Note: the PDK is modified. The flow below ran on ASAP7 with modified .lib files, in which the cells' delays, pin capacitances and power were randomly rescaled. The results are therefore not those of the original ASAP7. The other PDK files (.lef, .gds, wire RC) are unchanged.

==> src/rtl/dmem_dma_if.sv <==
// dmem_dma_if: control handshake and data-memory port bundle for dmem_dma.
// The fill/fill_value ports exist only when DMEM_DMA_FILL_EN is defined.
interface dmem_dma_if #(
    parameter int DATA_WIDTH = 32,
    parameter int MEM_DEPTH  = 1024
);
    localparam int AW = $clog2(MEM_DEPTH);
    logic                  start;
    logic                  abort;
    logic [AW-1:0]         src;
    logic [AW-1:0]         dst;
    logic [AW:0]           len;
    logic                  busy;
    logic                  done;
    logic                  aborted;
    logic [AW:0]           words_done;
    logic [AW-1:0]         addr;
    logic [DATA_WIDTH-1:0] write_data;
    logic                  mem_write;
    logic [DATA_WIDTH-1:0] dout;
`ifdef DMEM_DMA_FILL_EN
    logic                  fill;
    logic [DATA_WIDTH-1:0] fill_value;
    modport master (
        input  start, abort, src, dst, len, dout, fill, fill_value,
        output busy, done, aborted, words_done, addr, write_data, mem_write
    );
    modport slave (
        output start, abort, src, dst, len, dout, fill, fill_value,
        input  busy, done, aborted, words_done, addr, write_data, mem_write
    );
`else
    modport master (
        input  start, abort, src, dst, len, dout,
        output busy, done, aborted, words_done, addr, write_data, mem_write
    );
    modport slave (
        output start, abort, src, dst, len, dout,
        input  busy, done, aborted, words_done, addr, write_data, mem_write
    );
`endif
endinterface

==> src/rtl/dmem_dma.sv <==
// dmem_dma: single-channel block-copy engine driving the data-memory port.
// Optional constant-fill mode (FL state) is compiled in with DMEM_DMA_FILL_EN.
module dmem_dma #(
    parameter int DATA_WIDTH = 32,
    parameter int MEM_DEPTH  = 1024
) (
    input logic        clk,
    input logic        RESET,
    dmem_dma_if.master bus
);
    localparam int AW = $clog2(MEM_DEPTH);
    localparam logic [AW:0]   DEPTH = (AW+1)'(MEM_DEPTH);
    localparam logic [AW-1:0] LAST  = AW'(MEM_DEPTH - 1);
    typedef enum logic [2:0] {IDLE, RD, WR, FL, DONE} state_t;
    state_t                state, state_n;
    logic [AW-1:0]         cur_src, cur_dst;
    logic [AW:0]           remaining, words_done, len_sat;
    logic [DATA_WIDTH-1:0] data_q;
    logic                  aborted_q, fill_sel, last, wr;

    function automatic logic [AW-1:0] inc(input logic [AW-1:0] a);
        return a == LAST ? '0 : a + 1'b1;
    endfunction

`ifdef DMEM_DMA_FILL_EN
    assign fill_sel = bus.fill;
`else
    assign fill_sel = 1'b0;
`endif
    assign len_sat = bus.len > DEPTH ? DEPTH : bus.len;
    assign last    = remaining == (AW+1)'(1);
    assign wr      = state == WR || state == FL;

    assign bus.busy       = state == RD || wr;
    assign bus.done       = state == DONE;
    assign bus.aborted    = aborted_q;
    assign bus.words_done = words_done;
    assign bus.mem_write  = wr;
    assign bus.addr       = state == RD ? cur_src : wr ? cur_dst : '0;
    assign bus.write_data = wr ? data_q : '0;

    always_comb begin
        state_n = state;
        case (state)
            IDLE:    if (bus.start) state_n = len_sat == '0 ? DONE : fill_sel ? FL : RD;
            RD:      state_n = bus.abort ? DONE : WR;
            WR:      state_n = bus.abort || last ? DONE : RD;
            FL:      state_n = bus.abort || last ? DONE : FL;
            default: state_n = IDLE;
        endcase
    end

    always_ff @(posedge clk) begin
        if (RESET) begin
            state      <= IDLE;
            cur_src    <= '0;
            cur_dst    <= '0;
            remaining  <= '0;
            words_done <= '0;
            data_q     <= '0;
            aborted_q  <= 1'b0;
        end else begin
            state <= state_n;
            case (state)
                IDLE: if (bus.start) begin
                    cur_src    <= bus.src;
                    cur_dst    <= bus.dst;
                    remaining  <= len_sat;
                    words_done <= '0;
                    aborted_q  <= 1'b0;
`ifdef DMEM_DMA_FILL_EN
                    if (bus.fill) data_q <= bus.fill_value;
`endif
                end
                RD: begin
                    data_q    <= bus.dout;
                    aborted_q <= bus.abort;
                end
                WR, FL: begin
                    words_done <= words_done + 1'b1;
                    cur_src    <= inc(cur_src);
                    cur_dst    <= inc(cur_dst);
                    remaining  <= remaining - 1'b1;
                    aborted_q  <= bus.abort;
                end
                default: ;
            endcase
        end
    end
endmodule

==> src/flat_wrapper.sv <==
// flat-port wrapper written by rule: the top's interface ports become plain ports
module dmem_dma_flat 
#(
    parameter int DATA_WIDTH = 32,
    parameter int MEM_DEPTH  = 1024
)
  (clk, RESET, bus_start, bus_abort, bus_src, bus_dst, bus_len, bus_dout, bus_busy, bus_done, bus_aborted, bus_words_done, bus_addr, bus_write_data, bus_mem_write);
  dmem_dma_if #(.DATA_WIDTH(DATA_WIDTH), .MEM_DEPTH(MEM_DEPTH)) bus_i ();
  input logic clk;
  input logic RESET;
  input wire logic [$bits(bus_i.start)-1:0] bus_start;
  input wire logic [$bits(bus_i.abort)-1:0] bus_abort;
  input wire logic [$bits(bus_i.src)-1:0] bus_src;
  input wire logic [$bits(bus_i.dst)-1:0] bus_dst;
  input wire logic [$bits(bus_i.len)-1:0] bus_len;
  input wire logic [$bits(bus_i.dout)-1:0] bus_dout;
  output wire logic [$bits(bus_i.busy)-1:0] bus_busy;
  output wire logic [$bits(bus_i.done)-1:0] bus_done;
  output wire logic [$bits(bus_i.aborted)-1:0] bus_aborted;
  output wire logic [$bits(bus_i.words_done)-1:0] bus_words_done;
  output wire logic [$bits(bus_i.addr)-1:0] bus_addr;
  output wire logic [$bits(bus_i.write_data)-1:0] bus_write_data;
  output wire logic [$bits(bus_i.mem_write)-1:0] bus_mem_write;
  assign bus_i.start = bus_start;
  assign bus_i.abort = bus_abort;
  assign bus_i.src = bus_src;
  assign bus_i.dst = bus_dst;
  assign bus_i.len = bus_len;
  assign bus_i.dout = bus_dout;
  assign bus_busy = bus_i.busy;
  assign bus_done = bus_i.done;
  assign bus_aborted = bus_i.aborted;
  assign bus_words_done = bus_i.words_done;
  assign bus_addr = bus_i.addr;
  assign bus_write_data = bus_i.write_data;
  assign bus_mem_write = bus_i.mem_write;
  dmem_dma #(.DATA_WIDTH(DATA_WIDTH), .MEM_DEPTH(MEM_DEPTH)) u_core (.clk(clk), .RESET(RESET), .bus(bus_i));
endmodule
==> config.mk <==
export PLATFORM = asap7
export DESIGN_NAME = dmem_dma_flat
export DESIGN_NICKNAME = d
export VERILOG_FILES = /design/src/rtl/dmem_dma_if.sv /design/src/rtl/dmem_dma.sv /design/src/flat_wrapper.sv
export SDC_FILE = /design/constraint.sdc
export NUM_CORES = 1
export LEC_CHECK = 0
export BUFFER_PORTS_ARGS = -buffer_cell BUFx2_ASAP7_75t_R
export CAP_MARGIN = 20
export CORE_MARGIN = 1
export CORE_UTILIZATION = 55
export CORNER = TC
export DETAILED_ROUTE_END_ITERATION = 16
export PLACE_DENSITY_LB_ADDON = 0.25
export SKIP_LAST_GASP = 1
export SLEW_MARGIN = 20
export SYNTH_ARGS = -nofsm -noshare
export SYNTH_HDL_FRONTEND = slang
export SYNTH_SLANG_ARGS = --single-unit
export TC_NLDM_LIB_FILES = /design/modified/asap7sc7p5t_AO_RVT_TT_nldm_211120.lib /design/modified/asap7sc7p5t_INVBUF_RVT_TT_nldm_220122.lib /design/modified/asap7sc7p5t_OA_RVT_TT_nldm_211120.lib /design/modified/asap7sc7p5t_SIMPLE_RVT_TT_nldm_211120.lib /design/modified/asap7sc7p5t_SEQ_RVT_TT_nldm_220123.lib
==> constraint.sdc <==
# times in ps, capacitances in fF
create_clock -name clk -period 494 [get_ports clk]
set_clock_uncertainty 10 [all_clocks]
set_input_delay 74.1 -clock clk [delete_from_list [all_inputs] [get_ports clk]]
set_output_delay 74.1 -clock clk [all_outputs]
set_load 1 [all_outputs]
==> asap7_excerpts/config.mk <==
# From asap7/config.mk (excerpt)
# The design's config.mk overrides what is set with ?=.
export DONT_USE_CELLS          = *x1p*_ASAP7* *xp*_ASAP7*
export DONT_USE_CELLS          += SDF* ICG*
export PLACE_DENSITY ?= 0.60
export MIN_ROUTING_LAYER       ?= M2
export MIN_CLK_ROUTING_LAYER   ?= M4
export MAX_ROUTING_LAYER       ?= M7
==> asap7_excerpts/tech.lef <==
# From asap7/lef/asap7_tech_1x_201209.lef (excerpt)
LAYER M2
  TYPE ROUTING ;
  DIRECTION HORIZONTAL ;
  WIDTH 0.018 ;
  PITCH 0.045 0.036 ;
END M2
LAYER M3
  TYPE ROUTING ;
  DIRECTION VERTICAL ;
  PITCH 0.036 ;
  WIDTH 0.018 ;
END M3
LAYER M4
  TYPE ROUTING ;
  DIRECTION HORIZONTAL ;
  PITCH 0.048 ;
  WIDTH 0.024 ;
END M4
LAYER M5
  TYPE ROUTING ;
  DIRECTION VERTICAL ;
  PITCH 0.048 ;
  WIDTH 0.024 ;
END M5
LAYER M6
  TYPE ROUTING ;
  DIRECTION HORIZONTAL ;
  PITCH 0.064 ;
  WIDTH 0.032 ;
END M6
LAYER M7
  TYPE ROUTING ;
  DIRECTION VERTICAL ;
  PITCH 0.064 ;
  WIDTH 0.032 ;
  TYPE ROUTING ;
  DIRECTION VERTICAL ;
END M7
# From asap7/lef/asap7sc7p5t_28_R_1x_220121a.lef (excerpt)
SITE asap7sc7p5t
  CLASS CORE ;
  SIZE 0.054 BY 0.270 ;
END asap7sc7p5t
==> asap7_excerpts/setRC.tcl <==
# From asap7/setRC.tcl (excerpt)
# kohm/um and fF/um, for estimates until the routed wires are extracted.
set_layer_rc -layer M2 -resistance 4.62311E-02 -capacitance 1.84542E-01
set_layer_rc -layer M3 -resistance 3.63251E-02 -capacitance 1.53955E-01
set_layer_rc -layer M4 -resistance 2.03083E-02 -capacitance 1.89434E-01
set_layer_rc -layer M5 -resistance 1.93005E-02 -capacitance 1.71593E-01
set_layer_rc -layer M6 -resistance 1.18619E-02 -capacitance 1.76146E-01
set_layer_rc -layer M7 -resistance 1.25311E-02 -capacitance 1.47030E-01
set_wire_rc -signal -resistance 3.23151E-02 -capacitance 1.73323E-01
set_wire_rc -clock -resistance 5.13971E-02 -capacitance 1.44549E-01
==> asap7_excerpts/modified/cells.lib <==
/* modified .lib: these are not the original PDK's values */
/* Excerpt of the modified library that the flow read. It holds, for a selection of cell families,
   the type with the most total area after synthesis of the first run. It also covers part of the
   worst setup path after synthesis of the first run. Some of that path's arcs have their delay
   table, with only the index points near the path's slews and loads. Of an arc's conditions, only
   those that set its delay on the path are kept. Further tables are examples, with their first few
   index points only. All files have the units and conditions of the first. Everything else is left
   out. */
/* /design/modified/asap7sc7p5t_AO_RVT_TT_nldm_211120.lib (modified) */
library (asap7sc7p5t_AO_RVT_TT_nldm_211120) {
  delay_model : table_lookup;
  capacitive_load_unit (1,ff);
  leakage_power_unit : "1pW";
  time_unit : "1ps";
  voltage_unit : "1V";
  nom_voltage : 0.7;
  lu_table_template (delay_template_7x7_x1) {
    variable_1 : input_net_transition;
    variable_2 : total_output_net_capacitance;
  }
  cell (AOI21x1_ASAP7_75t_R) {
    area : 0.11664;
    leakage_power () {
      value : 170.125;
    }
    pin (Y) {
      direction : output;
      function : "(!A1 * !B) + (!A2 * !B)";
      timing () {
        related_pin : "A1";
        timing_sense : negative_unate;
        timing_type : combinational;
        cell_rise (delay_template_7x7_x1) {
          index_1 ("5, 10, 20");
          index_2 ("0.36, 0.72, 1.44");
          values ( \
            "12.336, 14.643, 19.0758", \
            "14.2189, 16.504, 20.9634", \
            "17.0284, 19.7793, 24.7348" \
          );
        }
      }
    }
    pin (A1) {
      direction : input;
      capacitance : 1.26827;
      rise_capacitance : 1.25267;
      fall_capacitance : 1.26827;
    }
    pin (A2) {
      direction : input;
      capacitance : 1.09815;
      rise_capacitance : 1.09815;
      fall_capacitance : 1.09721;
    }
    pin (B) {
      direction : input;
      capacitance : 1.29318;
      rise_capacitance : 1.29318;
      fall_capacitance : 1.29094;
    }
  }
}
/* /design/modified/asap7sc7p5t_INVBUF_RVT_TT_nldm_220122.lib (modified) */
library (asap7sc7p5t_INVBUF_RVT_TT_nldm_211120) {
  lu_table_template (delay_template_7x7_x1) {
    variable_1 : input_net_transition;
    variable_2 : total_output_net_capacitance;
  }
  power_lut_template (power_template_7x7_x1) {
    variable_1 : input_transition_time;
    variable_2 : total_output_net_capacitance;
  }
  cell (BUFx2_ASAP7_75t_R) {
    area : 0.0729;
    leakage_power () {
      value : 196.453;
    }
    pin (Y) {
      direction : output;
      function : "A";
      timing () {
        related_pin : "A";
        timing_sense : positive_unate;
        timing_type : combinational;
        cell_fall (delay_template_7x7_x1) {
          index_1 ("40, 80");
          index_2 ("1.44, 2.88, 5.76");
          values ( \
            "53.8829, 59.4904, 68.8961", \
            "69.6881, 75.7296, 85.6194" \
          );
        }
      }
      internal_power () {
        related_pin : "A";
        rise_power (power_template_7x7_x1) {
          index_1 ("5, 10, 20");
          index_2 ("1.44, 2.88");
          values ( \
            "0.145986, 0.152967", \
            "0.142924, 0.149326", \
            "0.136551, 0.140638" \
          );
        }
      }
    }
    pin (A) {
      direction : input;
      capacitance : 0.630449;
      rise_capacitance : 0.630449;
      fall_capacitance : 0.630391;
    }
  }
  cell (BUFx3_ASAP7_75t_R) {
    area : 0.08748;
    pin (Y) {
      direction : output;
      function : "A";
      timing () {
        related_pin : "A";
        timing_sense : positive_unate;
        timing_type : combinational;
        cell_fall (delay_template_7x7_x1) {
          index_1 ("10, 20, 40");
          index_2 ("2.88, 5.76, 11.52");
          values ( \
            "36.6082, 43.296, 55.1732", \
            "43.1408, 49.7916, 61.3675", \
            "54.3925, 61.2639, 73.1852" \
          );
        }
      }
    }
    pin (A) {
      direction : input;
      capacitance : 0.742916;
      rise_capacitance : 0.742916;
      fall_capacitance : 0.742888;
    }
  }
  cell (INVx1_ASAP7_75t_R) {
    area : 0.04374;
    leakage_power () {
      value : 107.945;
    }
    pin (Y) {
      direction : output;
      function : "!A";
      timing () {
        related_pin : "A";
        timing_sense : negative_unate;
        timing_type : combinational;
        cell_fall (delay_template_7x7_x1) {
          index_1 ("20, 40, 80");
          index_2 ("2.88, 5.76, 11.52");
          values ( \
            "19.3218, 29.0818, 48.7189", \
            "25.8124, 36.8015, 56.3378", \
            "34.8564, 49.4996, 71.438" \
          );
        }
      }
    }
    pin (A) {
      direction : input;
      capacitance : 0.607529;
      rise_capacitance : 0.607529;
      fall_capacitance : 0.607254;
    }
  }
}
/* /design/modified/asap7sc7p5t_OA_RVT_TT_nldm_211120.lib (modified) */
library (asap7sc7p5t_OA_RVT_TT_nldm_211120) {
  lu_table_template (delay_template_7x7_x1) {
    variable_1 : input_net_transition;
    variable_2 : total_output_net_capacitance;
  }
  power_lut_template (power_template_7x7_x1) {
    variable_1 : input_transition_time;
    variable_2 : total_output_net_capacitance;
  }
  cell (OA211x2_ASAP7_75t_R) {
    area : 0.11664;
    leakage_power () {
      value : 212.318;
    }
    pin (Y) {
      direction : output;
      function : "(A1 * B * C) + (A2 * B * C)";
      internal_power () {
        related_pin : "C";
        when : "(!A1 * A2 * B)";
        rise_power (power_template_7x7_x1) {
          index_1 ("5, 10");
          index_2 ("1.44, 2.88, 5.76");
          values ( \
            "0.182451, 0.188444, 0.196101", \
            "0.18054, 0.186668, 0.194851" \
          );
        }
      }
    }
    pin (A1) {
      direction : input;
      capacitance : 0.429521;
      rise_capacitance : 0.425148;
      fall_capacitance : 0.429521;
    }
    pin (A2) {
      direction : input;
      capacitance : 0.454879;
      rise_capacitance : 0.454653;
      fall_capacitance : 0.454879;
    }
    pin (B) {
      direction : input;
      capacitance : 0.346555;
      rise_capacitance : 0.346555;
      fall_capacitance : 0.341043;
    }
    pin (C) {
      direction : input;
      capacitance : 0.35592;
      rise_capacitance : 0.35592;
      fall_capacitance : 0.348353;
    }
  }
  cell (OAI22x1_ASAP7_75t_R) {
    area : 0.1458;
    pin (Y) {
      direction : output;
      function : "(!A1 * !A2) + (!B1 * !B2)";
      timing () {
        related_pin : "B1";
        timing_sense : negative_unate;
        timing_type : combinational;
        when : "(A1 * A2 * !B2)";
        cell_rise (delay_template_7x7_x1) {
          index_1 ("20, 40, 80, 160");
          index_2 ("0.72, 1.44, 2.88");
          values ( \
            "25.8753, 30.5625, 39.7173", \
            "32.3166, 37.8606, 48.0149", \
            "41.5399, 48.4674, 60.692", \
            "54.6432, 63.69, 79.5469" \
          );
        }
      }
    }
    pin (A1) {
      direction : input;
      capacitance : 0.941838;
      rise_capacitance : 0.927714;
      fall_capacitance : 0.941838;
    }
    pin (A2) {
      direction : input;
      capacitance : 1.06322;
      rise_capacitance : 1.06322;
      fall_capacitance : 1.06154;
    }
    pin (B1) {
      direction : input;
      capacitance : 0.861298;
      rise_capacitance : 0.859821;
      fall_capacitance : 0.861298;
    }
    pin (B2) {
      direction : input;
      capacitance : 0.987175;
      rise_capacitance : 0.987175;
      fall_capacitance : 0.973544;
    }
  }
}
/* /design/modified/asap7sc7p5t_SIMPLE_RVT_TT_nldm_211120.lib (modified) */
library (asap7sc7p5t_SIMPLE_RVT_TT_nldm_211120) {
  lu_table_template (delay_template_7x7_x1) {
    variable_1 : input_net_transition;
    variable_2 : total_output_net_capacitance;
  }
  cell (AND3x1_ASAP7_75t_R) {
    area : 0.08748;
    leakage_power () {
      value : 143.079;
    }
    pin (Y) {
      direction : output;
      function : "(A * B * C)";
      timing () {
        related_pin : "A";
        timing_sense : positive_unate;
        timing_type : combinational;
        cell_rise (delay_template_7x7_x1) {
          index_1 ("5, 10, 20");
          index_2 ("0.72, 1.44");
          values ( \
            "35.9212, 42.1244", \
            "38.0464, 44.3271", \
            "42.7468, 48.8469" \
          );
        }
      }
    }
    pin (A) {
      direction : input;
      capacitance : 0.607448;
      rise_capacitance : 0.606775;
      fall_capacitance : 0.607448;
    }
    pin (B) {
      direction : input;
      capacitance : 0.569605;
      rise_capacitance : 0.569605;
      fall_capacitance : 0.557334;
    }
    pin (C) {
      direction : input;
      capacitance : 0.568859;
      rise_capacitance : 0.568859;
      fall_capacitance : 0.555455;
    }
  }
  cell (NAND2x1_ASAP7_75t_R) {
    area : 0.08748;
    leakage_power () {
      value : 136.853;
    }
    pin (Y) {
      direction : output;
      function : "(!A) + (!B)";
      timing () {
        related_pin : "A";
        timing_sense : negative_unate;
        timing_type : combinational;
        cell_rise (delay_template_7x7_x1) {
          index_1 ("5, 10, 20");
          index_2 ("0.72, 1.44, 2.88");
          values ( \
            "9.54693, 12.274, 17.593", \
            "11.1251, 13.9417, 19.2429", \
            "14.4906, 17.2541, 22.6211" \
          );
        }
      }
    }
    pin (A) {
      direction : input;
      capacitance : 1.0595;
      rise_capacitance : 1.0595;
      fall_capacitance : 1.02075;
    }
    pin (B) {
      direction : input;
      capacitance : 1.05965;
      rise_capacitance : 1.05806;
      fall_capacitance : 1.05965;
    }
  }
  cell (NOR2x1_ASAP7_75t_R) {
    area : 0.08748;
    leakage_power () {
      value : 178.076;
    }
    pin (Y) {
      direction : output;
      function : "(!A * !B)";
      timing () {
        related_pin : "A";
        timing_sense : negative_unate;
        timing_type : combinational;
        cell_rise (delay_template_7x7_x1) {
          index_1 ("5, 10");
          index_2 ("0.72, 1.44, 2.88");
          values ( \
            "15.8584, 20.6524, 30.0966", \
            "18.4276, 23.2594, 32.7527" \
          );
        }
      }
    }
    pin (A) {
      direction : input;
      capacitance : 1.20163;
      rise_capacitance : 1.15649;
      fall_capacitance : 1.20163;
    }
    pin (B) {
      direction : input;
      capacitance : 1.22062;
      rise_capacitance : 1.22062;
      fall_capacitance : 1.21765;
    }
  }
  cell (OR3x1_ASAP7_75t_R) {
    area : 0.08748;
    leakage_power () {
      value : 164.973;
    }
    pin (Y) {
      direction : output;
      function : "(A) + (B) + (C)";
      timing () {
        related_pin : "B";
        timing_sense : positive_unate;
        timing_type : combinational;
        cell_fall (delay_template_7x7_x1) {
          index_1 ("10, 20, 40, 80");
          index_2 ("0.72, 1.44");
          values ( \
            "28.8563, 32.4778", \
            "31.2758, 34.8987", \
            "35.8009, 39.468", \
            "42.613, 46.4673" \
          );
        }
      }
    }
    pin (A) {
      direction : input;
      capacitance : 0.644745;
      rise_capacitance : 0.644745;
      fall_capacitance : 0.642459;
    }
    pin (B) {
      direction : input;
      capacitance : 0.602838;
      rise_capacitance : 0.5905;
      fall_capacitance : 0.602838;
    }
    pin (C) {
      direction : input;
      capacitance : 0.603149;
      rise_capacitance : 0.589661;
      fall_capacitance : 0.603149;
    }
  }
  cell (XNOR2x2_ASAP7_75t_R) {
    area : 0.16038;
    leakage_power () {
      value : 598.439;
    }
    pin (Y) {
      direction : output;
      function : "(A * B) + (!A * !B)";
      timing () {
        related_pin : "A";
        timing_sense : positive_unate;
        timing_type : combinational;
        when : "B";
        cell_rise (delay_template_7x7_x1) {
          index_1 ("5, 10, 20");
          index_2 ("1.44, 2.88");
          values ( \
            "21.0035, 24.5481", \
            "22.1109, 25.655", \
            "24.2671, 27.7996" \
          );
        }
      }
    }
    pin (A) {
      direction : input;
      capacitance : 1.06992;
      rise_capacitance : 1.06523;
      fall_capacitance : 1.06992;
    }
    pin (B) {
      direction : input;
      capacitance : 1.03438;
      rise_capacitance : 1.03438;
      fall_capacitance : 0.919347;
    }
  }
}
/* /design/modified/asap7sc7p5t_SEQ_RVT_TT_nldm_220123.lib (modified) */
library (asap7sc7p5t_SEQ_RVT_TT_nldm_220123) {
  lu_table_template (delay_template_7x7) {
    variable_1 : input_net_transition;
    variable_2 : total_output_net_capacitance;
  }
  power_lut_template (passive_power_template_7x1) {
    variable_1 : input_transition_time;
  }
  cell (DFFHQNx1_ASAP7_75t_R) {
    area : 0.2916;
    leakage_power () {
      value : 275.684;
    }
    pin (QN) {
      direction : output;
      function : "IQN";
      timing () {
        related_pin : "CLK";
        timing_sense : non_unate;
        timing_type : rising_edge;
        cell_rise (delay_template_7x7) {
          index_1 ("5, 10");
          index_2 ("2.88, 5.76");
          values ( \
            "62.6796, 76.6526", \
            "64.4992, 78.4703" \
          );
        }
      }
    }
    pin (CLK) {
      direction : input;
      capacitance : 0.564936;
      rise_capacitance : 0.564616;
      fall_capacitance : 0.564936;
      internal_power () {
        when : "(!D * !QN)";
        fall_power (passive_power_template_7x1) {
          index_1 ("5, 10");
          values ( \
            "0.476285, 0.473436" \
          );
        }
      }
    }
    pin (D) {
      direction : input;
      capacitance : 0.664998;
      rise_capacitance : 0.664998;
      fall_capacitance : 0.66129;
    }
    ff (IQN,IQNN) {
      clocked_on : "CLK";
      next_state : "!D";
    }
  }
}
# results with the modified .lib
---- The excerpt's cells in the synthesized netlist of the first run ----
instances and area
  cell type                      count  area of all instances (um2)
  DFFHQNx1                       78     22.745
  OA211x2                        53     6.182
  BUFx2                          66     4.811
  NAND2x1                        43     3.762
  NOR2x1                         43     3.762
  OR3x1                          22     1.925
  INVx1                          43     1.881
  AOI21x1                        15     1.750
  OAI22x1                        12     1.750
  AND3x1                         16     1.400
  BUFx3                          7      0.612
  XNOR2x2                        2      0.321
  types not in the excerpt (22)  121    13.938
  total                          521    64.837

---- Cell delays on the worst setup path before layout of the first run ----
Ideal clock, no wire load.
launch
  path type ............................... register to output
  launch clock arrival .................... 0.0 ps
arcs
  cell type  arc      transitions  input transition (ps)  load capacitance (fF)  cell delay (ps)  arrival at the output (ps)
  DFFHQNx1   CLK->QN  rise->rise   0.0                    3.50                   63.9             63.9
  INVx1      A->Y     rise->fall   44.3                   4.02                   31.3             95.2
  OR3x1      B->Y     fall->fall   37.3                   1.37                   38.5             133.7
  BUFx3      A->Y     fall->fall   17.4                   8.68                   54.0             187.7
  BUFx2      A->Y     fall->fall   42.5                   4.84                   66.9             254.6
  BUFx3      A->Y     fall->fall   38.1                   8.59                   66.0             320.6
  OAI22x1    B1->Y    fall->rise   43.0                   1.00                   35.2             355.8
at the end point
  data arrival time ....................... 355.8 ps
  required time ........................... 409.9 ps
  setup slack ............................. 54.1 ps

# results with the modified .lib
==> results of run 1 <==
-- power breakdown --
group	leakage (nW)	switching [W]	internal (W)
Sequential	21.1	0.0000208	0.000174
Clock	2.87	0.0000788	0.0000347
Combinational	80.5	0.0000574	0.0000577
-- flip-flops by register name, indices dropped and copies added (netlist names) --
register and flops:
u_core.bus.aborted 1, u_core.bus.words_done 11, u_core.cur_dst 10, u_core.cur_src 10
u_core.data_q 32, u_core.remaining 11, u_core.state 3
-- metrics by stage --
| stage | hold slack, ps | setup TNS, ps | setup slack (ps) | utilization, % |
|---|---|---|---|---|
| after detailed placement | 58.91 | 0 | 18.44 | 63.21 |
| after global placement | 57.78 | 0 | 28.65 | 63.21 |
| after CTS | 1.056 | -15.53 | -4.123 | 68.37 |
| after floorplan | 55.06 | 0 | 54.08 | - |
| after global routing | 2.206 | -120.2 | -8.849 | 69.51 |
| final | 7.662 | 0 | 5.367 | 69.51 |
-- worst max-delay path, cell delays in order, from the launching register on --
cell	delay [ps]
DFFHQNx2	90
INVx4	22
NAND2x2	26
BUFx12f	57
OAI22x1	27
BUFx2	50
-- routing by layer --
metal	up-vias	track usage [%]	part of all wire (%)
M3	398	21.26	47
M4	76	3.649	12
M5	0	4.416	4.8
M1	2071	-	-
M2	2814	24.63	36
M6	0	0	0
M7	-	0	0
-- worst max-delay path by stage --
stage | from | end | slack (ps) | cells after the start
after floorplan | u_core.state[1] | bus_addr[1] | 54 | 6
after global placement | u_core.state[1] | bus_addr[9] | 29 | 5
final | u_core.state[1] | bus_addr[7] | 5 | 5
after CTS | u_core.state[2] | bus_addr[2] | -4 | 4
after detailed placement | u_core.state[1] | bus_addr[9] | 18 | 5
after global routing | u_core.state[1] | bus_addr[3] | -9 | 5
-- kinds of logic after synthesis --
| family | after synthesis | share of synthesized area (%) |
|---|---|---|
| xor gates and xnor gates | 2 | 0.4947 |
| AOI/OAI and AO/OA | 148 | 27.41 |
| buffers and inverters | 120 | 12.17 |
| and+or+nand+nor | 173 | 24.85 |
| DFF | 78 | 35.08 |
-- layout make-up --
type,count,area [sq um],share of cell area (%)
tap,78,2.274,2.877
timing repair inverter,1,0.05832,0.07377
inverter,43,1.954,2.471
multi-input combinational,325,34.67,43.86
clock buffer,9,0.9185,1.162
clock inverter,7,0.7727,0.9775
timing repair buffer,193,15.63,19.77
sequential,78,22.77,28.81
-- cell usage after synthesis, drive strengths merged (4+ instances only) --
master | n | area, sq um
OAI22 | 12 | 1.750
NAND2 | 43 | 3.762
OR3 | 22 | 1.925
AOI21 | 15 | 1.750
AO32 | 10 | 1.166
AO21 | 10 | 0.8748
OA211 | 53 | 6.182
DFFHQN | 78 | 22.74
OR5 | 4 | 0.4666
NOR2 | 44 | 3.907
OAI21 | 11 | 1.283
AND2 | 6 | 0.5832
AO221 | 9 | 1.312
AND3 | 17 | 1.502
OR4 | 10 | 1.021
OR2 | 9 | 0.7873
BUF | 77 | 6.007
NAND3 | 4 | 0.6415
AND4 | 12 | 1.239
OA21 | 20 | 2.041
INV | 43 | 1.881
-- timing repair --
item	in CTS	in global routing
setup buffers	5	4
hold endpoints to repair	37	3
hold buffers	37	3
gates cloned	4	3
pin swaps	2	2
resized for setup	17	17
setup endpoints to repair	43	36
==> impl_results.md, run 1 <==
- Status: complete, no violations
- Pins Over Slew Limit: 0
- Dpl cells: 663
- HPWL after DPL: approximately 1000 um
- Post-layout minimum cycle time: 488.6 ps
- Placed cell area: about 70 sq um
- Core footprint: between 100 and 150 sq um
- R2R setup slack: 14 ps
- 1st-iter DRT viols: 121
- P_leak: 104.5 nW
- Most frequent cells in the layout: BUFx2 (154), DFFHQNx1 (76), OA211x2 (53)
- Vias per inst: 7.301
- H-tree Lvls: 3
- Vias in the first global route: 5042
- Input/output buffers: about 120
- Final instance area: 79.05 sq um
- CTS Buf Count: 9
- M2 WL: 548 um
- Mapped Nets: 588
- Cell depth of the worst hold path: 4
- PwrDens: around 5400 nW/um^2
- M3 Wirelength: 713 um
- FF-to-FF path depth: 6
- Largest net degree at the start of global routing: 24
- Max_slew headroom: 45.12%
- Initial Utilization: between 50% and 60%
- Rows: 39
- I/O pin cnt: 124
- # fillers: 571
- Residual DRC: 0
- TritonCTS clock tree: built
- Synth Warn #: 1
- Hold Crit Endpoint: u_core.cur_dst[7]
- Vias: roughly 5400
- First-pass DRT Iterations: 4
- Mean post-synth cell area: 0.1244 sq um
- CP required: 410 ps
- Synth Register Bits: 78
- Critical path class: reg -> out
- Worst Min Path Start: bus_dst[7]
- Final hold vios: 0
- First-pass GRT wire length: 2379 um
- Worst-margin pin slew: 175.6 ps
- CTS Buffer Depth: 2
- CTS Root Buffer Type: BUFx4
- Max Cap Viol: 0
- Share of layout cells above drive strength 1: about 48%
- GRT Total Usage: 11.00%
- Tcrit/Tclk final: 98.91%
- Clock Sink Count: 78
- Yosys cell types: 34
- Max Freq: 2047 MHz
- CTS clk-pin slew, worst paths: between 40 and 50 ps
- Total power: about 0.00042 W
- Asr flop ratio synth: 0%
- Full die area: around 170 sq um
- Gr ovfl total: 0
- RSZ-0062 raised after global routing: true
- HP Class: in -> reg
- Top FF cell, synth: DFFHQNx1
- Setup-failing EPs final: 0
- Final nets: 718
- Synth Cell Area: 64.84 sq um
- Routability congestion estimate: 0.5506
- Post-synthesis sequential area ratio: between 30% and 40%
- M4 wire len: 182 um
- R2r endpoint: u_core.remaining[1]
- Diode count: 0
- Type of origin of the critical path: register
- Area Growth Syn to Fin: 21.93%
- Mapped Cells: 521
- DIE WIDTH: 12.86 um
- WL final: 1517 um
- CP arrival: between 400 and 500 ps
- Worst skew pair latency: 128 ps
- Setup crit end kind: primary output
- Die height: 12.86 um
- Drt wl/cell: 2.067 um
- RR Startpoint: u_core.state[2]
- Final antenna-violating net count: 0
- Finished Layout Cells: 734
- Max VDD drop: 3116 uV
- Commonest non-fill, non-tap cell in the layout: BUFx2
- Worst-path fanout max: 9
Note: power is estimated with default switching activity, not from simulation.
==> inputs of run 2 (changes only) <==
--- a/config.mk
+++ b/config.mk
@@ -8,8 +8,9 @@
 export BUFFER_PORTS_ARGS = -buffer_cell BUFx2_ASAP7_75t_R
 export CAP_MARGIN = 20
 export CORE_MARGIN = 1
-export CORE_UTILIZATION = 55
+export CORE_UTILIZATION = 56
 export CORNER = TC
+export CTS_BUF_LIST = BUFx4_ASAP7_75t_R
 export DETAILED_ROUTE_END_ITERATION = 16
 export PLACE_DENSITY_LB_ADDON = 0.25
 export SKIP_LAST_GASP = 1
# results with the modified .lib
==> impl_results.md, run 2 (synthesis results as in run 1) <==
- HP Class: in -> reg
- Critical path class: reg -> out
- Drt wl/cell: 1.926 um
- Hold Crit Endpoint: u_core.cur_dst[2]
- Setup crit end kind: primary output
- Cells along the critical path: BUFx3, NAND2x1, AND2x2, BUFx2
- Max VDD drop: between 3000 and 4000 uV
- Status: complete, no violations
- M4 wire len: 154 um
- Max Freq: just over 2000 MHz
- CTS Buf Count: 9
- Routability congestion estimate: 0.5405
- Worst path max stage delay: 75 ps
- M3 Wirelength: 676 um
- Max Cap Viol: 0
- CP required: 410 ps
- Initial Utilization: 57.59%
- Finished Layout Cells: 729
- TritonCTS clock tree: built
- Largest registers: u_core.data_q: 32 flops, u_core.bus.words_done: 11 flops, u_core.remaining: 11 flops
- H-tree Lvls: 3
- Full die area: 162.8 sq um
- Tcrit/Tclk final: 98.42%
- GRT Total Usage: 10.68%
- Placed cell area: just over 70 sq um
- Most frequent cells in the layout: BUFx2 (163), DFFHQNx1 (77), OA211x2 (53)
- CTS Buffer Depth: 2
- I/O pin cnt: 124
- CTS clk-pin slew, worst paths: 49 ps
- Max reg flops: 32
- Clock Sink Count: approximately 80
- Commonest non-fill, non-tap cell in the layout: BUFx2
- Worst-path fanout max: 9
- Diode count: 0
- Input/output buffers: 123
- P_leak: 99.93 nW
- CP arrival: 402 ps
- Share of layout cells above drive strength 1: 46.85%
- Uppermost layer routed: M5
- Dpl cells: 664
- Setup-failing EPs final: 0
- Vias per inst: a little over 7
- R2r endpoint: u_core.bus.words_done[4]
- Worst-margin pin slew: 167.5 ps
- HPWL after DPL: 995.4 um
- Max_slew headroom: 47.64%
- First-pass DRT Iterations: 4
- Final antenna-violating net count: 0
- Area Growth Syn to Fin: 19.74%
- Core footprint: 112.6 sq um
- Pins Over Slew Limit: 0
- Die height: 12.76 um
- Final instance area: 77.64 sq um
- PwrDens: 5416 nW/um^2
- CTS Root Buffer Type: BUFx4
- Largest net degree at the start of global routing: 41
- R2R setup slack: 39 ps
- Rows: 39
- Final nets: 713
- Cell depth of the worst hold path: 4
- M2 WL: 506 um
- Worst Min Path Start: bus_dst[2]
- Post-layout minimum cycle time: around 500 ps
- Residual DRC: 0
- First-pass GRT wire length: 2300 um
- Most flops, register: u_core.data_q
- 1st-iter DRT viols: 167
- RR Startpoint: u_core.state[1]
- Vias in the first global route: 5003
- Worst skew pair latency: 129 ps
- Type of origin of the critical path: register
- WL final: 1404 um
- DIE WIDTH: about 13 um
- FF-to-FF path depth: 5
- Vias: 5258
- Crit-path slowest cell: DFFHQNx1
- Final hold vios: 0
- RSZ-0062 raised after global routing: true
- Gr ovfl total: 0
[run 2: cell count changes in the layout (fill, tap and decap cells not counted), sizes merged]
| cell | change |
|---|---|
| OR3 | -1 |
| BUF | -3 |
| CKINVDC | -1 |
[run 2: worst max path at each step]
stage                               start                 to  slack [ps]  depth (start not counted)
final                     u_core.state[1]           bus_busy           8                          4
after global routing      u_core.state[1]           bus_busy          -7                          4
after CTS                 u_core.state[1]      bus_mem_write           5                          4
after detailed placement  u_core.state[2]  u_core.cur_src[8]          46                          5
after global placement    u_core.state[2]  u_core.cur_src[8]          49                          5
after floorplan           u_core.state[1]        bus_addr[1]          54                          6
[run 2: timing repair]
action                                 CTS  global route
setup buffers                            8             0
endpoints found under the hold margin   38             1
pin swaps                                1             0
setup endpoints to repair               43            22
resized for setup                        6             2
gates cloned                             1             1
hold buffers                            38             1
[run 2: layer usage]
layer  up-vias  GRT usage (%)
M1        2059              -
M2        2764          23.85
M3         366          21.32
M4          69          2.769
M5           0          4.389
M6           0              0
M7           -              0
[run 2: area by class of cell]
class                   count  area (sq um)
inverters                  43         1.910
flip-flops and latches     78         22.76
repair buffers            190         14.83
clock inverters             7        0.5832
clock buffers               9        0.9185
multi-input cells         324         34.37
fillers                   573         34.95
well taps                  78         2.274
[run 2: through the flow]
step	hold WS (ps)	power (W)	util (%)	TNS, ps	setup WS [ps]
4_1_cts	0.4796	0.0004204	68.71	0	5.292
3_5_place_dp	58.45	0.0003056	64.08	0	45.60
6_report	5.315	0.0004205	68.96	0	7.782
3_3_place_gp	57.05	0.0003039	64.08	0	49.46
5_1_grt	0.9413	0.0004345	68.96	-68.50	-7.213
2_1_floorplan	55.06	0.0002959	-	0	54.08
[run 2: worst max-delay path: cells and delay by family (launching register included)]
kind	cells	cell delay (ps)
and+or+nand+nor	2	97
DFF	1	75
buffers and inverters	2	101
[run 2: where the power goes]
| group | leakage [nW] | total, W | switching (W) | internal, W |
|---|---|---|---|---|
| combinational | 76.0 | 0.000112 | 0.0000558 | 0.0000563 |
| sequential | 21.0 | 0.000194 | 0.0000197 | 0.000174 |
| clock | 2.95 | 0.000114 | 0.0000790 | 0.0000353 |
==> inputs of run 3 (changes only) <==
==> constraint.sdc (replaced) <==
# times in ps, capacitances in fF
create_clock -name clk -period 494 [get_ports clk]
set_clock_uncertainty 10 [all_clocks]
set_input_delay 74.1 -clock clk [delete_from_list [all_inputs] [get_ports clk]]
set_output_delay 74.1 -clock clk [all_outputs]
set_load 2 [all_outputs]
# results with the modified .lib
==> impl_results.md, run 3 (synthesis results as in run 1) <==
- Worst-margin pin slew: 179.6 ps
- Largest registers: u_core.data_q: 32 flops, u_core.bus.words_done: 11 flops, u_core.remaining: 11 flops
- Vias: 5295
- HPWL after DPL: 995.9 um
- WL final: 1462 um
- Worst skew pair latency: 128 ps
- Final TNS setup: 0 ps
- Max_slew headroom: around 44%
- H-tree Lvls: 3
- Max Freq: 2043 MHz
- Area Growth Syn to Fin: 21.99%
- Residual DRC: 0
- Critical path class: reg -> out
- CTS clk-pin slew, worst paths: 50 ps
- Core footprint: 112.6 sq um
- CP required: just over 400 ps
- Cells along the critical path: NAND2x2, BUFx6f, NOR2x1, BUFx3
- I/O pin cnt: 124
- M2 WL: 513 um
- Total power: between 0.0004 and 0.0005 W
- Max Cap Viol: 0
- Input/output buffers: 123
- Finished Layout Cells: 728
- Vias per inst: roughly 7.3
- CTS Buffer Depth: 2
- Initial Utilization: 57.59%
- CP arrival: 405 ps
- RSZ-0062 raised after global routing: true
- CTS Root Buffer Type: BUFx4
- Most frequent cells in the layout: BUFx2 (130), DFFHQNx1 (76), OA211x2 (53)
- Full die area: 162.8 sq um
- Crit-path slowest cell: DFFHQNx2
- Type of origin of the critical path: register
- Share of layout cells above drive strength 1: 48.46%
- Routability congestion estimate: between 0.5 and 0.6
- PwrDens: about 5300 nW/um^2
- Max reg flops: 32
- Largest net degree at the start of global routing: 44
- Final instance area: around 79 sq um
- Post-layout minimum cycle time: slightly below 500 ps
- Drt wl/cell: 2.008 um
- Core Util, Final: 70.25%
- Worst-path fanout max: 6
- M3 Wirelength: 712 um
- Vias in the first global route: 4934
- Gr ovfl total: 0
- GRT Total Usage: 10.72%
- Setup crit end kind: primary output
- Final antenna-violating net count: 0
- Dpl cells: between 600 and 700
- Rows: 39
- Die height: roughly 13 um
- Commonest non-fill, non-tap cell in the layout: BUFx2
- First-pass DRT Iterations: 4
- Final hold vios: 0
- Pins Over Slew Limit: 0
- Most flops, register: u_core.data_q
- HP Class: in -> reg
- Tcrit/Tclk final: between 90% and 100%
- Clock Sink Count: 78
- DIE WIDTH: roughly 13 um
- Placed cell area: just over 70 sq um
- CTS Buf Count: 9
- Setup-failing EPs final: 0
- Max VDD drop: 2743 uV
- Status: complete, no violations
- Final nets: 712
- Worst path max stage delay: 95 ps
- First-pass GRT wire length: between 2000 and 2500 um
- TritonCTS clock tree: built
- P_leak: ~110 nW
- 1st-iter DRT viols: 180
- M4 wire len: ~180 um
- Diode count: 0
==> run 3: area by class of cell <==
cell class / instances / area [sq um]
clock buffer: 9 / 0.9185
clock inverter: 7 / 0.4666
fill: 542 / 33.49
inverter: 43 / 1.968
multi-input combinational: 324 / 34.89
sequential: 78 / 22.77
tap: 78 / 2.274
timing repair buffer: 189 / 15.80
==> run 3: path summary, 6_finish.rpt <==
path / start / end / slack [ps] / cells after the start
setup / recovery: u_core.state[2] / bus_write_data[21] / 5 / 4
hold / removal: bus_src[6] / u_core.cur_src[6] / 5 / 4
setup reg to reg: u_core.state[2] / u_core.remaining[9] / 30 / 6
hold reg to reg: u_core.bus.words_done[9] / u_core.bus.words_done[9] / 58 / 1
==> run 3: worst max-delay path: cells and delay by family (launching register included) <==
family | cells | cell delay [ps]
buffers and inverters | 2 | 108
flip-flops | 1 | 95
AND/OR/NAND/NOR | 2 | 73
==> run 3: what timing repair did <==
action / 4_1_cts / 5_1_grt
pin swaps: 2 / 2
cloned: 4 / 1
gates resized for setup: 29 / 44
hold buffers: 37 / 1
setup buffers: 6 / 2
endpoints found under the hold margin: 36 / 1
setup endpoints to repair: 45 / 45
==> run 3: routing by layer <==
layer | share of wire, % | track usage (%)
M2 | 35 | 24.90
M3 | 49 | 21.21
M4 | 12 | 2.502
M5 | 4.0 | 3.888
M6 | 0 | 0
M7 | 0 | 0
==> run 3: power breakdown <==
group / switching (W) / leakage (nW) / internal (W) / total [W]
sequential: 0.0000211 / 21.1 / 0.000174 / 0.000195
combinational: 0.0000582 / 83.0 / 0.0000579 / 0.000116
clock: 0.0000741 / 2.52 / 0.0000327 / 0.000107
==> run 3: through the flow <==
step / worst slack [ps] / hold WS (ps)
5_1_grt: -10.72 / 0.4989
3_5_place_dp: 39.11 / 58.25
3_3_place_gp: 48.81 / 57.14
2_1_floorplan: 46.61 / 55.06
6_report: 4.596 / 4.516
4_1_cts: -9.395 / 1.733
